**src/rtl/sdram_arbiter_if.sv**
```systemverilog
// Client and SDRAM-controller signal bundle for sdram_arbiter.
// The arbiter takes the slave view; clients plus controller take master.
interface sdram_arbiter_if #(
  parameter int ADDR_W = 22
);
  logic [2:0]          req;
  logic [2:0]          we;
  logic [3*ADDR_W-1:0] addr;
  logic [47:0]         wdata;
  logic [5:0]          mask;
  logic [2:0]          ack;
  logic [15:0]         rdata;
  logic                busy;
  logic                err;
  logic                mem_req;
  logic                mem_we;
  logic [ADDR_W-1:0]   mem_addr;
  logic [15:0]         mem_wdata;
  logic [1:0]          mem_dqm;
  logic                mem_accept;
  logic                mem_done;
  logic [15:0]         mem_rdata;

  modport slave (
    input  req, we, addr, wdata, mask,
    input  mem_accept, mem_done, mem_rdata,
    output ack, rdata, busy, err,
    output mem_req, mem_we, mem_addr,
    output mem_wdata, mem_dqm
  );

  modport master (
    output req, we, addr, wdata, mask,
    output mem_accept, mem_done, mem_rdata,
    input  ack, rdata, busy, err,
    input  mem_req, mem_we, mem_addr,
    input  mem_wdata, mem_dqm
  );
endinterface

```
**src/rtl/sdram_arbiter.sv**
```systemverilog
// Three-way SDRAM command port arbiter: fixed priority r0>r1>r2,
// starvation boost for r1/r2, one transaction at a time, with timeout.
module sdram_arbiter #(
  parameter int ADDR_W     = 22,
  parameter int STARVE_LIM = 8,
  parameter int TIMEOUT    = 255
) (
  input  logic           m_clock,
  input  logic           p_reset,
  sdram_arbiter_if.slave bus
);
  localparam int SW = $clog2(STARVE_LIM + 1);
  localparam int TW = (TIMEOUT > 0) ? $clog2(TIMEOUT + 1) : 1;
  localparam logic [SW-1:0] SMAX = '1;

  typedef enum logic [1:0] {
    IDLE, ISSUE, WAIT, DONE
  } state_t;

  state_t        state, state_n;
  logic [1:0]    g, win;
  logic [SW-1:0] starve1, starve2;
  logic [TW-1:0] tcnt;
  logic          boost1, boost2;
  logic          grant, fin, expire, t_hit;

  always_comb begin
    boost2 = bus.req[2] && (starve2 >= SW'(STARVE_LIM));
    boost1 = bus.req[1] && (starve1 >= SW'(STARVE_LIM));
    win = 2'd0;
    if (boost2)          win = 2'd2;
    else if (boost1)     win = 2'd1;
    else if (bus.req[0]) win = 2'd0;
    else if (bus.req[1]) win = 2'd1;
    else if (bus.req[2]) win = 2'd2;
  end

  assign t_hit = (TIMEOUT != 0) && (tcnt == TW'(TIMEOUT));

  always_ff @(posedge m_clock) begin
    if (p_reset) state <= IDLE;
    else         state <= state_n;
  end

  // A real completion wins over a timeout landing on the same cycle.
  always_comb begin
    state_n = state;
    grant   = 1'b0;
    fin     = 1'b0;
    expire  = 1'b0;
    unique case (state)
      IDLE: begin
        if (|bus.req) begin
          grant   = 1'b1;
          state_n = ISSUE;
        end
      end
      ISSUE: begin
        if (bus.mem_accept && bus.mem_done) begin
          fin     = 1'b1;
          state_n = DONE;
        end else if (t_hit) begin
          expire  = 1'b1;
          state_n = DONE;
        end else if (bus.mem_accept) begin
          state_n = WAIT;
        end
      end
      WAIT: begin
        if (bus.mem_done) begin
          fin     = 1'b1;
          state_n = DONE;
        end else if (t_hit) begin
          expire  = 1'b1;
          state_n = DONE;
        end
      end
      DONE:    state_n = IDLE;
      default: state_n = IDLE;
    endcase
  end

  always_ff @(posedge m_clock) begin
    if (p_reset) begin
      g             <= 2'd0;
      starve1       <= '0;
      starve2       <= '0;
      tcnt          <= '0;
      bus.rdata     <= 16'h0;
      bus.err       <= 1'b0;
      bus.mem_req   <= 1'b0;
      bus.mem_we    <= 1'b0;
      bus.mem_addr  <= '0;
      bus.mem_wdata <= 16'h0;
      bus.mem_dqm   <= 2'b11;
    end else begin
      if (state == IDLE) begin
        if (!bus.req[1] || win == 2'd1) starve1 <= '0;
        else if (starve1 != SMAX)       starve1 <= starve1 + 1'b1;
        if (!bus.req[2] || win == 2'd2) starve2 <= '0;
        else if (starve2 != SMAX)       starve2 <= starve2 + 1'b1;
      end
      // tcnt holds the number of cycles spent in ISSUE+WAIT so far.
      if (grant) begin
        g             <= win;
        tcnt          <= TW'(1);
        bus.mem_req   <= 1'b1;
        bus.mem_we    <= bus.we[win];
        bus.mem_addr  <= bus.addr[int'(win)*ADDR_W +: ADDR_W];
        bus.mem_wdata <= bus.wdata[int'(win)*16 +: 16];
        bus.mem_dqm   <= bus.mask[int'(win)*2 +: 2];
      end else if (state == ISSUE || state == WAIT) begin
        tcnt <= tcnt + TW'(1);
      end
      if (state == ISSUE && bus.mem_accept) bus.mem_req <= 1'b0;
      if (fin && !bus.mem_we) bus.rdata <= bus.mem_rdata;
      if (expire) begin
        bus.mem_req <= 1'b0;
        bus.rdata   <= 16'h0;
        bus.err     <= 1'b1;
      end
    end
  end

  assign bus.ack  = (state == DONE) ? (3'd1 << g) : 3'd0;
  assign bus.busy = (state != IDLE);
endmodule

```
**src/flat_wrapper.sv**
```systemverilog
// flat-port wrapper written by rule: the top's interface ports become plain ports
module sdram_arbiter_flat 
#(
  parameter int ADDR_W     = 22,
  parameter int STARVE_LIM = 8,
  parameter int TIMEOUT    = 255
)
  (m_clock, p_reset, bus_req, bus_we, bus_addr, bus_wdata, bus_mask, bus_mem_accept, bus_mem_done, bus_mem_rdata, bus_ack, bus_rdata, bus_busy, bus_err, bus_mem_req, bus_mem_we, bus_mem_addr, bus_mem_wdata, bus_mem_dqm);
  sdram_arbiter_if #(.ADDR_W(ADDR_W)) bus_i ();
  input  logic m_clock;
  input  logic p_reset;
  input wire logic [$bits(bus_i.req)-1:0] bus_req;
  input wire logic [$bits(bus_i.we)-1:0] bus_we;
  input wire logic [$bits(bus_i.addr)-1:0] bus_addr;
  input wire logic [$bits(bus_i.wdata)-1:0] bus_wdata;
  input wire logic [$bits(bus_i.mask)-1:0] bus_mask;
  input wire logic [$bits(bus_i.mem_accept)-1:0] bus_mem_accept;
  input wire logic [$bits(bus_i.mem_done)-1:0] bus_mem_done;
  input wire logic [$bits(bus_i.mem_rdata)-1:0] bus_mem_rdata;
  output wire logic [$bits(bus_i.ack)-1:0] bus_ack;
  output wire logic [$bits(bus_i.rdata)-1:0] bus_rdata;
  output wire logic [$bits(bus_i.busy)-1:0] bus_busy;
  output wire logic [$bits(bus_i.err)-1:0] bus_err;
  output wire logic [$bits(bus_i.mem_req)-1:0] bus_mem_req;
  output wire logic [$bits(bus_i.mem_we)-1:0] bus_mem_we;
  output wire logic [$bits(bus_i.mem_addr)-1:0] bus_mem_addr;
  output wire logic [$bits(bus_i.mem_wdata)-1:0] bus_mem_wdata;
  output wire logic [$bits(bus_i.mem_dqm)-1:0] bus_mem_dqm;
  assign bus_i.req = bus_req;
  assign bus_i.we = bus_we;
  assign bus_i.addr = bus_addr;
  assign bus_i.wdata = bus_wdata;
  assign bus_i.mask = bus_mask;
  assign bus_i.mem_accept = bus_mem_accept;
  assign bus_i.mem_done = bus_mem_done;
  assign bus_i.mem_rdata = bus_mem_rdata;
  assign bus_ack = bus_i.ack;
  assign bus_rdata = bus_i.rdata;
  assign bus_busy = bus_i.busy;
  assign bus_err = bus_i.err;
  assign bus_mem_req = bus_i.mem_req;
  assign bus_mem_we = bus_i.mem_we;
  assign bus_mem_addr = bus_i.mem_addr;
  assign bus_mem_wdata = bus_i.mem_wdata;
  assign bus_mem_dqm = bus_i.mem_dqm;
  sdram_arbiter #(.ADDR_W(ADDR_W), .STARVE_LIM(STARVE_LIM), .TIMEOUT(TIMEOUT)) u_core (.m_clock(m_clock), .p_reset(p_reset), .bus(bus_i));
endmodule
```
**config.mk**
```make
export PLATFORM = asap7
export DESIGN_NAME = sdram_arbiter_flat
export DESIGN_NICKNAME = d
export VERILOG_FILES = /design/src/rtl/sdram_arbiter_if.sv /design/src/rtl/sdram_arbiter.sv /design/src/flat_wrapper.sv
export SDC_FILE = /design/constraint.sdc
export NUM_CORES = 1
export LEC_CHECK = 0
export BUFFER_PORTS_ARGS = -buffer_cell BUFx2_ASAP7_75t_R
export CAP_MARGIN = 0
export CORE_ASPECT_RATIO = 0.75
export CORE_MARGIN = 0.5
export CORE_UTILIZATION = 30
export CORNER = TC
export CTS_CLUSTER_DIAMETER = 20
export CTS_CLUSTER_SIZE = 30
export DETAILED_ROUTE_END_ITERATION = 6
export PLACE_DENSITY = 0.55
export SETUP_SLACK_MARGIN = 40.0
export SYNTH_ARGS = -nofsm -noshare
export SYNTH_HDL_FRONTEND = slang
export SYNTH_SLANG_ARGS = --single-unit
```
**constraint.sdc**
```tcl
# times in ps, capacitances in fF
create_clock -name m_clock -period 500 [get_ports m_clock]
set_input_delay 100 -clock m_clock [delete_from_list [all_inputs] [get_ports m_clock]]
set_output_delay 100 -clock m_clock [all_outputs]
set_load 0.5 [all_outputs]
```
# After elaboration in Yosys (flattened, before gate mapping)
# Index checks and enable logic that the tools add are counted.
[word_totals]
reg_bits = 79
elab_cells = 88
input_bits = 146
[op_classes]
mul = 1
order_cmp = 3
n_reduce_logical = 23
n_eq_ne = 11
mux = 30
shifts = 4
addsub = 3
[op_table]
columns = ["cell", "n"]
rows = [
  ["66-bit by 32-bit variable part select with 22-bit output", 1],
  ["48-bit by 7-bit variable part select with 16-bit output", 1],
  ["2-bit two-way mux", 11],
  ["4-bit two-way mux", 4],
  ["1-bit two-way mux", 10],
  ["4-bit by 1-bit adder with 4-bit output (second input constant)", 2],
  ["8-bit by 1-bit adder with 8-bit output (second input constant)", 1],
  ["8-bit == test (second input constant)", 1],
  ["4-bit >= comparator (second input constant)", 2],
  ["4-bit != test (second input constant)", 2],
  ["2-bit one-hot mux with 4 select lines", 1],
  ["2-bit nonzero test", 4],
  ["2-bit == test (second input constant)", 3],
  ["2-bit by 4-bit multiplier with 6-bit output (second input constant)", 1],
  ["3-bit OR reduction", 2],
  ["6-bit by 4-bit variable part select with 2-bit output", 1],
  ["1-bit logical AND", 5],
  ["2-bit by 1-bit == test with 1-bit output (second input constant)", 2],
  ["4-bit by 2-bit != test with 1-bit output (second input constant)", 1],
  ["1-bit one-hot mux with 2 select lines", 2],
  ["2-bit AND reduction", 2],
  ["2-bit OR reduction", 2],
  ["1-bit logical NOT", 3],
  ["1-bit logical OR", 3],
  ["other kinds (8)", 8],
]

# Logic depth before layout (Yosys ltp)
# Gate-level depths: netlist of run 1.
[logic_depth]
word_depth = 9
mapped_depth = 7
depth_no_buf = 5

# Least setup slack after synthesis of run 1
# No wires, ideal clock.
[synth_path]
kind = "in2reg"
start = "in bus_req[2]"
end = "reg, netlist name u_core.bus.mem_dqm[1]"
slack_ps = 222.2
stages = 6
arrival_time_ps = 256.2
setup_time_ps = 21.6
required_time_ps = 478.4
cell_sequence = "OR3x1 -> AND2x4 -> AND3x2 -> BUFx6f -> OA211x2 -> AOI221x1"
[synth_between]
elab_chain_len = 6
elab_cells_between_ends = 10
[synth_rtl]
columns = ["element", "line", "rtl"]
rows = [
  ["start, declared", "flat_wrapper.sv:12", "input wire logic [$bits(bus_i.req)-1:0] bus_req;"],
  ["2-bit two-way mux", "sdram_arbiter.sv:35", "else if (bus.req[2]) win = 2'd2;"],
  ["2-bit two-way mux", "sdram_arbiter.sv:34", "else if (bus.req[1]) win = 2'd1;"],
  ["2-bit two-way mux", "sdram_arbiter.sv:33", "else if (bus.req[0]) win = 2'd0;"],
  ["2-bit two-way mux", "sdram_arbiter.sv:32", "else if (boost1) win = 2'd1;"],
  ["2-bit two-way mux", "sdram_arbiter.sv:31", "if (boost2) win = 2'd2;"],
  ["6-bit by 4-bit variable part select with 2-bit output", "sdram_arbiter.sv:111", "bus.mem_dqm <= bus.mask[int'(win)*2 +: 2];"],
]
# Parallel ways exist; a longest one is shown, timed or not.
# A chain may end at the register's enable or synchronous reset.

# Final worst setup path of run 1
[layout_path]
start = "reg u_core.state[0]"
end = "out bus_busy"
[layout_between]
elab_chain_len = 1
[layout_rtl]
columns = ["element", "line", "rtl"]
rows = [
  ["start, declared", "sdram_arbiter.sv:20", "state_t state, state_n;"],
  ["start signal, assigned", "sdram_arbiter.sv:42", "else state <= state_n;"],
  ["2-bit nonzero test", "sdram_arbiter.sv:126", "assign bus.busy = (state != IDLE);"],
  ["end, declared", "flat_wrapper.sv:22", "output wire logic [$bits(bus_i.busy)-1:0] bus_busy;"],
]
# No other way between the ends.

==> results of run 1 <==
==> critical path: stages (launching register included) <==
cell	delay, ps
DFFHQNx1	85
AND2x4	39
INVx2	19
BUFx2	24
==> logic make-up after synthesis <==
kind of cell,count (synthesis)
and+or+nand+nor,116
buffers and inverters,104
xor gates and xnor gates,6
AOI/OAI and AO/OA,121
DFF,79
==> how the worst max path moves through the flow <==
stage                                               endpoint  depth (start not counted)                          from  slack [ps]
after floorplan           u_core.bus.mem_dqm[1]$_SDFFE_PP1P_                          6                    bus_req[2]         222
after global placement    u_core.bus.mem_dqm[1]$_SDFFE_PP1P_                          6                    bus_req[2]         139
after detailed placement  u_core.bus.mem_dqm[1]$_SDFFE_PP1P_                          6                    bus_req[2]         136
after CTS                                           bus_busy                          3  u_core.state[0]$_SDFFE_PP0P_         164
after global routing                                bus_busy                          3  u_core.state[0]$_SDFFE_PP0P_         155
final                                               bus_busy                          3  u_core.state[0]$_SDFFE_PP0P_         166
==> layout make-up <==
class / instances / share of cell area [%]
clock inverters: 1 / 0.0986
inverters: 75 / 4.46
clock buffers: 15 / 3.55
flip-flops and latches: 79 / 31.2
multi-input cells: 243 / 36.3
well taps: 86 / 3.39
repair buffers: 212 / 21.1
==> power breakdown <==
group	leakage, nW	total, mW	internal (mW)	switching [mW]
Combinational	45.5	0.137	0.0781	0.0587
Clock	3.81	0.173	0.107	0.0665
Sequential	17.7	0.236	0.223	0.0127
==> state kept, by name, indices dropped and copies added (netlist names) <==
| register | flops |
|---|---|
| u_core.bus.mem_wdata | 16 |
| u_core.state | 2 |
| u_core.bus.mem_dqm | 2 |
| u_core.g | 2 |
| u_core.bus.err | 1 |
| u_core.bus.rdata | 16 |
| u_core.bus.mem_addr | 22 |
| u_core.bus.mem_we | 1 |
| u_core.starve1 | 4 |
| u_core.tcnt | 8 |
| u_core.bus.mem_req | 1 |
| u_core.starve2 | 4 |
==> cells in the mapped netlist, drive strengths merged <==
cell type  instances  area [um^2]
OAI21              4        0.467
NOR2               5        0.496
OR2                4        0.350
AOI221             3        0.612
AO221              1        0.146
AND3              12         1.06
OA211             26         3.03
DFFHQN            79         23.0
AOI21              1        0.117
INV               75         3.30
OR4                4        0.408
AND2              48         4.32
OR3               11        0.962
XNOR2              2        0.335
NAND2             29         2.54
AO21              42         3.67
AO222             39         6.82
BUF               29         2.36
OA21               5        0.510
AND4               2        0.204
XOR2               4        0.642
AND5               1        0.117
==> per-layer routing <==
layer	vias up	wire length [um]
M1	1873	-
M6	4	0
M4	167	118
M3	336	609
M7	-	0
M5	4	120
M2	2409	529
==> metrics by stage <==
stage | util [%] | hold WS (ps) | setup WS (ps) | total power, mW | std cells
3_3_place_gp | 39.2 | 56.7 | 139 | 0.380 | 695
4_1_cts | 40.7 | 56.6 | 164 | 0.550 | 711
2_1_floorplan | - | 54.9 | 222 | 0.335 | 426
3_5_place_dp | 39.2 | 56.9 | 136 | 0.381 | 695
6_report | 40.7 | 57.1 | 166 | 0.546 | 711
5_1_grt | 40.7 | 55.1 | 155 | 0.564 | 711
==> metrics, run 1 <==
critical-path maximum fanout 8; fraction of layout cells with a size suffix above 1 57.3%; area occupied by multi-input gates 26.8 um^2; Max Slew Vio Count 0; M4 usage 3.18%; Core Box Area 182 um^2; final hold violation count 0; Fmax 3000 MHz; fin crit period 334 ps; post-synthesis cell count 426; worst reg2reg startpoint u_core.state[1]$_SDFFE_PP0P_; die width 16.7 um; NumNets Final 766; drt drc 0; setup violators final 0; filler cell count 936; Routed Antenna Nets 0; IO buf count 208; via count 4,793; Global Route M2 Usage 16.9%; overall routing resource usage 7.73%; Distinct cells, synth 29; most frequent cells in the layout BUFx2 (209), DFFHQNx1 (79), INVx1 (74); Sum Neg Setup Slack 0 ps; Detailed Route Iter0 Violations 107; # clock sinks 79; syn nets 572; synthesized-area fraction occupied by adder cells 0%; pin count of the biggest net entering global routing 49; post-DP HPWL 1.03 mm; CTS Root Cell BUFx4; period utilization 66.7%; Area after DPL 71.2 um^2; clk slew on worst S/H paths 24 ps; Mapped Avg Cell Area 0.130 um^2; post-synthesis sequential element count 79; # rows 43; Post-Syn Area 55.5 um^2; routability cong. 0.559; Tightest Pin Transition 189 ps; Max VDD drop 2.47 mV; Min-Delay Path Depth 1; drt wl/cell 1.94 um; post-synthesis xor/xnor area fraction 1.76%; max cap viols 0; compound-gate portion of the synthesized area 27.7%; synth warn 1; H-tree depth 3; drt first pass iters 4; power density over the cells 7380 mW/mm^2; number of buffers created by CTS 9; worst endpoint required time 400 ps; WS Path Type flip-flop to output port; register area share after synthesis 41.5%; Reg area 23.0 um^2; leakage 67.0 nW; FF-to-FF path depth 6; post-CTS setup buffers 0; Initial Utilization 30.5%; main combinational cell family by area after synthesis compound AO/OA/AOI/OAI gates; most common cell after layout, fill and taps aside BUFx2; CP Launch Type flip-flop; Worst EP arrival 234 ps; P&R area growth vs syn 33.2%; startpoint of the worst hold path u_core.bus.mem_dqm[1]$_SDFFE_PP1P_; Setup Skew 4.73 ps; routing usage on M3 14.4%; Simple-Gate Fraction of Synth Area 18.8%; first-pass GRT wire length 2.15 mm; vias in the first global route 4,654; # resized after CTS 0; DIE AREA 214 um^2; Min-Delay Path Class flip-flop to flip-flop; GRT Max-Usage Layer M2; IO Pins 209; hold endpoint u_core.bus.mem_dqm[1]$_SDFFE_PP1P_; Die Y 12.8 um; routed wire length 1.38 mm; Worst-Skew Late Latency 65 ps; CTS tree done; Design Area, Final 73.9 um^2; DR vias/cell 6.74; diodes inserted 0; status finished, final reports clean; internal reg-to-reg setup slack 171 ps; maximum buffer depth of the clock tree 2; RR Endpoint u_core.bus.rdata[6]$_SDFFE_PP0P_; Post-CTS Hold Fix Bufs 0; slew margin rel. 41.0%; gr ovfl total 0; RSZ-0062 raised after global routing false; crit end category output port
Power figures use the tool's default switching activity.
==> run 2: changes to the inputs <==
Clock period 500 ps to 310 ps, I/O delays scaled along.
==> run 2 against run 1 <==
  * Wire length increased by 2.4%
  * Flip-flop and latch count unchanged
  * Critical path depth increased by 3
  * Combinational power increased by 72%
  * Total power increased by 54%
  * Count of clock-buffer cells in the layout decreased by 3
  * Cell count increased by 1.4%
  * Sequential power increased by 61%
  * Die area unchanged
  * Sequential share of layout area decreased by 0.34 points
  * Critical endpoint is now u_core.bus.mem_wdata[5]$_SDFFE_PP0P_
  * Largest cell class unchanged
  * Largest power group unchanged
==> metrics, run 2 (synthesis gave the netlist of run 1 again) <==
CP Launch Type flip-flop; placed cells 700 (+0.72%); flip-flop count of the largest register after layout 22 (unchanged); worst endpoint required time 363 ps (-37 ps); Post-CTS Hold Fix Bufs 0 (unchanged); Biggest register u_core.bus.mem_addr; Detailed Route Iter0 Violations 35 (-67%); pin count of the biggest net entering global routing 44 (-10%); IO Pins 209 (unchanged); leakage 68.3 nW (+2.0%); biggest regs u_core.bus.mem_addr x22, u_core.bus.mem_wdata x16, u_core.bus.rdata x16; status finished, final reports clean; post-DP HPWL 1.07 mm (+3.9%); IO buf count 208 (unchanged); first-pass GRT wire length 2.18 mm (+1.5%); Routed M2 length 537 um (+1.5%); Core Box Area 182 um^2 (unchanged); via count 4,842 (+1.0%); gr ovfl total 0 (unchanged); Routed Antenna Nets 0 (unchanged); Setup Skew 4.34 ps (-0.386 ps); CTS Root Cell BUFx4; Max Slew Vio Count 0 (unchanged); NumNets Final 776 (+1.3%); Min-Delay Path Class primary input to flip-flop; Tightest Pin Transition 65.9 ps (-123 ps); Hold Slack 20.0 ps (-37.1 ps); clk slew on worst S/H paths 26 ps (+2 ps); power density over the cells 11,200 mW/mm^2 (+52%); die width 16.7 um (unchanged); final hold violation count 0 (unchanged); drt drc 0 (unchanged); Sum Neg Setup Slack 0 ps (unchanged); wire length on M4 123 um (+4.2%); slew margin rel. 79.4% (+38 points); CTS tree done; maximum buffer depth of the clock tree 2 (unchanged); fraction of layout cells with a size suffix above 1 58.3% (+0.99 points); vias in the first global route 4,658 (+0.086%); post-place setup slack 30.7 ps (-105 ps); DIE AREA 214 um^2 (unchanged); most common cell after layout, fill and taps aside BUFx2; DR vias/cell 6.72 (-0.38%); WS Path Type flip-flop to flip-flop; filler cell count 938 (+0.21%); # clock sinks 79 (unchanged); Die Y 12.8 um (unchanged); Worst EP arrival 317 ps (+84 ps); drt wl/cell 1.96 um (+0.97%); overall routing resource usage 7.87% (+0.14 points); max cap viols 0 (unchanged); setup violators final 0 (unchanged); most frequent cells in the layout BUFx2 (205), DFFHQNx1 (77), INVx1 (74); Fmax 3780 MHz; Tot Pwr 839 uW (+54%); RSZ-0062 raised after global routing true; routed wire length 1.41 mm (+2.4%); P&R area growth vs syn 34.8%; crit end category flip-flop; period utilization 85.3%; number of buffers created by CTS 9 (unchanged); H-tree depth 3 (unchanged); Initial Utilization 30.5% (unchanged); Max VDD drop 4.25 mV (+72%); PnR worst setup slack 45.6 ps (-121 ps); M3 Wirelength 626 um (+2.8%); Cell Count, Final, Fillers Out 721 (+1.4%); Worst-Skew Late Latency 64 ps (about the same); fin crit period 264 ps; diodes inserted 0 (unchanged); # rows 43 (unchanged); routability cong. 0.556 (-0.63%); critical-path maximum fanout 41 (+33); drt first pass iters 4 (unchanged)
run 2: cell count changes in the layout (fill, tap and decap cells not counted):
cell,before,now
INVx6,0,1
DFFHQNx1,79,77
DFFHQNx2,0,2
CKINVDCx5p33,0,1
INVx4,0,1
BUFx2,209,205
BUFx10,1,2
INVx3,1,2
BUFx24,3,1
INVx2,1,0
BUFx6f,1,5
BUFx4f,1,2
BUFx3,3,10
run 2: final cells by class:
cell class                 count  area, um^2  area share (%)
clock inverter                 4       0.583           0.779
sequential                    79        23.1            30.8
multi-input combinational    243        26.8            35.8
clock buffer                  12        1.68            2.24
inverter                      75        3.32            4.44
tap                           86        2.51            3.35
timing repair buffer         222        16.9            22.5
run 2: critical path: stages (launching register included):
cell and delay (ps):
DFFHQNx2 67, AND2x4 27, BUFx3 22, BUFx3 21
AND4x1 34, BUFx6f 33, AO222x2 37
run 2: stage by stage:
stage                     cell area [um^2]  utilization [%]
after floorplan                       55.5                -
after global placement                72.0             39.6
after detailed placement              72.0             39.6
after CTS                             74.6             41.0
after global routing                  74.8             41.2
final                                 74.8             41.2
run 2: worst paths after layout:
check                                                        start                              endpoint  slack, ps  cells past startpoint
worst max-delay path                  u_core.state[0]$_SDFFE_PP0P_  u_core.bus.mem_wdata[5]$_SDFFE_PP0P_         46                      6
worst min-delay path                                   bus_mask[5]    u_core.bus.mem_dqm[1]$_SDFFE_PP1P_         20                      3
worst max register to register        u_core.state[0]$_SDFFE_PP0P_  u_core.bus.mem_wdata[5]$_SDFFE_PP0P_         46                      6
worst min register to register  u_core.bus.mem_dqm[1]$_SDFFE_PP1P_    u_core.bus.mem_dqm[1]$_SDFFE_PP1P_         56                      1
run 2: power breakdown:
part	leakage (nW)	internal [mW]	switching (mW)
clock network	2.68	0.111	0.114
registers	17.8	0.360	0.0186
logic	47.9	0.136	0.0999
run 2: metal layers:
layer / up-vias / track usage [%] / share of wire (%)
M7: - / 0 / 0
M4: 172 / 2.90 / 8.7
M5: 2 / 3.95 / 8.7
M1: 1894 / - / -
M3: 348 / 14.3 / 44
M2: 2424 / 17.6 / 38
M6: 2 / 0 / 0
run 2: repair_timing:
action,CTS,global route
pin swaps,1,3
cloned,0,0
setup endpoints to repair,36,18
resized for setup,3,6
setup buffers,4,1
==> run 3: changes to the inputs <==
Settings changed: REMOVE_ABC_BUFFERS set to 1.
==> run 3 against run 2 <==
  * Setup slack got worse by 8.1 ps
  * Critical path depth decreased by 2
  * Combinational power increased by 5%
  * Cell area increased by 0.33%
  * Count of clock-buffer cells in the layout decreased by 2
  * Sequential share of layout area decreased by 0.14 points
  * Wire length increased by 0.28%
  * Global-route usage increased by 0.22 points
  * Register-to-register slack got worse by 5 ps
  * Die area unchanged
==> metrics, run 3 (synthesis gave the netlist of run 1 again) <==
startpoint of the worst hold path bus_mask[5]; H-tree depth 3 (unchanged); Post-CTS Hold Fix Bufs 0 (unchanged); drt first pass iters 4 (unchanged); Detailed Route Iter0 Violations 76 (+120%); most common cell after layout, fill and taps aside BUFx2; CTS Root Cell BUFx4; first-pass GRT wire length 2.23 mm (+2.3%); Cell Count, Final, Fillers Out 732 (+1.5%); vias in the first global route 4,845 (+4.0%); Biggest register u_core.bus.mem_addr; P&R area growth vs syn 35.3%; # rows 43 (unchanged); DR vias/cell 6.61 (-1.6%); IO Pins 209 (unchanged); filler cell count 912 (-2.8%); slew margin rel. 76.5% (-3.0 points); Worst EP arrival 210 ps (-107 ps); flip-flop count of the largest register after layout 22 (unchanged); leakage 68.8 nW (+0.66%); Die Y 12.8 um (unchanged); Core Box Area 182 um^2 (unchanged); routed wire length 1.42 mm (+0.28%); pin count of the biggest net entering global routing 37 (-16%); CTS tree done; RSZ-0062 raised after global routing true; die width 16.7 um (unchanged); clk slew on worst S/H paths 25 ps (about the same); Worst-Skew Late Latency 65 ps (about the same); worst endpoint required time 248 ps (-115 ps); fraction of layout cells with a size suffix above 1 58.8% (+0.56 points); wire length on M4 205 um (+67%); power density over the cells 10,700 mW/mm^2 (-4.9%); status finished, final reports clean; IO buf count 208 (unchanged); diodes inserted 0 (unchanged); DIE AREA 214 um^2 (unchanged); FF-to-FF path depth 7 (+1); setup violators final 0 (unchanged); internal reg-to-reg setup slack 40 ps (-5 ps); final hold violation count 0 (unchanged); worst reg2reg startpoint u_core.state[1]$_SDFFE_PP0P_; # clock sinks 79 (unchanged); post-DP HPWL 1.11 mm (+3.2%); max cap viols 0 (unchanged); via count 4,838 (-0.083%); Initial Utilization 30.5% (unchanged); maximum buffer depth of the clock tree 2 (unchanged); Max Slew Vio Count 0 (unchanged); number of buffers created by CTS 9 (unchanged); CP Launch Type flip-flop; Hold Slack 19.4 ps (-0.666 ps); WS Path Type flip-flop to output port; Tightest Pin Transition 75.4 ps (+9.45 ps); gr ovfl total 0 (unchanged); RR Endpoint u_core.tcnt[7]$_SDFFE_PP0P_; drt drc 0 (unchanged); period utilization 87.9% (+2.6 points); Setup crit end bus_ack[2]; Routed M2 length 554 um (+3.2%); most frequent cells in the layout BUFx2 (205), DFFHQNx1 (79), INVx1 (74); drt wl/cell 1.93 um (-1.2%); Critical Path Start u_core.state[0]$_SDFFE_PP0P_; biggest regs u_core.bus.mem_addr x22, u_core.bus.mem_wdata x16, u_core.bus.rdata x16; NumNets Final 788 (+1.5%); crit end category output port; Min-Delay Path Class primary input to flip-flop; M3 Wirelength 577 um (-7.8%); placed cells 705 (+0.71%); Routed Antenna Nets 0 (unchanged); fin crit period 272 ps (+8.05 ps); Max VDD drop 3.62 mV (-15%); critical-path maximum fanout 7 (-83%); Fmax 3670 MHz (-3.0%); routability cong. 0.565 (+1.7%); overall routing resource usage 8.10% (+0.22 points); Setup Skew 4.63 ps (+0.285 ps)
run 3: changes by cell type in the layout (fill, tap and decap cells not counted), sizes merged:
cell / change
BUF: +10
CKINVDC: -1
INV: +2
run 3: metrics by stage:
step | instance area (um^2) | setup TNS (ps) | utilization (%) | setup slack [ps] | total power, mW
2_1_floorplan | 53.1 | -1354 | - | -34.0 | 0.529
3_3_place_gp | 72.3 | 0 | 39.8 | 24.1 | 0.622
3_5_place_dp | 72.3 | 0 | 39.8 | 20.2 | 0.623
4_1_cts | 74.4 | 0 | 40.9 | 33.6 | 0.801
5_1_grt | 75.1 | 0 | 41.3 | 26.8 | 0.833
6_report | 75.1 | 0 | 41.3 | 37.6 | 0.801
run 3: worst max-delay path, stage by stage, from the launching register on:
cell and delay (ps):
DFFHQNx1 57, BUFx3 31, NOR2x2 14, AND3x1 26, BUFx3 17
run 3: worst min-delay path by stage:
stage                                         endpoint  slack (ps)  depth (start not counted)
floorplan           u_core.bus.mem_dqm[0]$_SDFFE_PP1P_          55                          1
global placement    u_core.bus.mem_dqm[1]$_SDFFE_PP1P_          57                          1
detailed placement  u_core.bus.mem_dqm[1]$_SDFFE_PP1P_          57                          1
CTS                 u_core.bus.mem_dqm[1]$_SDFFE_PP1P_          18                          3
global route        u_core.bus.mem_dqm[0]$_SDFFE_PP1P_          16                          3
finish              u_core.bus.mem_dqm[1]$_SDFFE_PP1P_          19                          3
run 3: cell type report:
type | count | area (um^2) | area share [%]
multi-input combinational | 243 | 26.9 | 35.8
sequential | 79 | 23.0 | 30.7
timing repair buffer | 234 | 17.9 | 23.8
inverter | 75 | 3.34 | 4.45
tap | 86 | 2.51 | 3.34
clock buffer | 10 | 1.04 | 1.38
clock inverter | 5 | 0.408 | 0.544
run 3: power by group:
group	internal, mW	leakage (nW)	switching (mW)
Sequential	0.360	17.7	0.0180
Combinational	0.145	49.4	0.103
Clock	0.0658	1.67	0.109
Total	0.570	68.8	0.231
run 3: routing by layer:
metal / track usage, % / up-vias / part of all wire [%]
M1: - / 1916 / -
M2: 17.9 / 2407 / 39
M3: 13.7 / 393 / 41
M4: 5.53 / 116 / 14
M5: 2.97 / 4 / 5.4
M6: 0 / 2 / 0
M7: 0 / - / 0
run 3: what timing repair did:
action,in CTS,in global routing
gates resized for setup,7,6
setup endpoints to repair,4,21
setup buffers,6,6
pin swaps,0,2
hold endpoints to repair,0,0
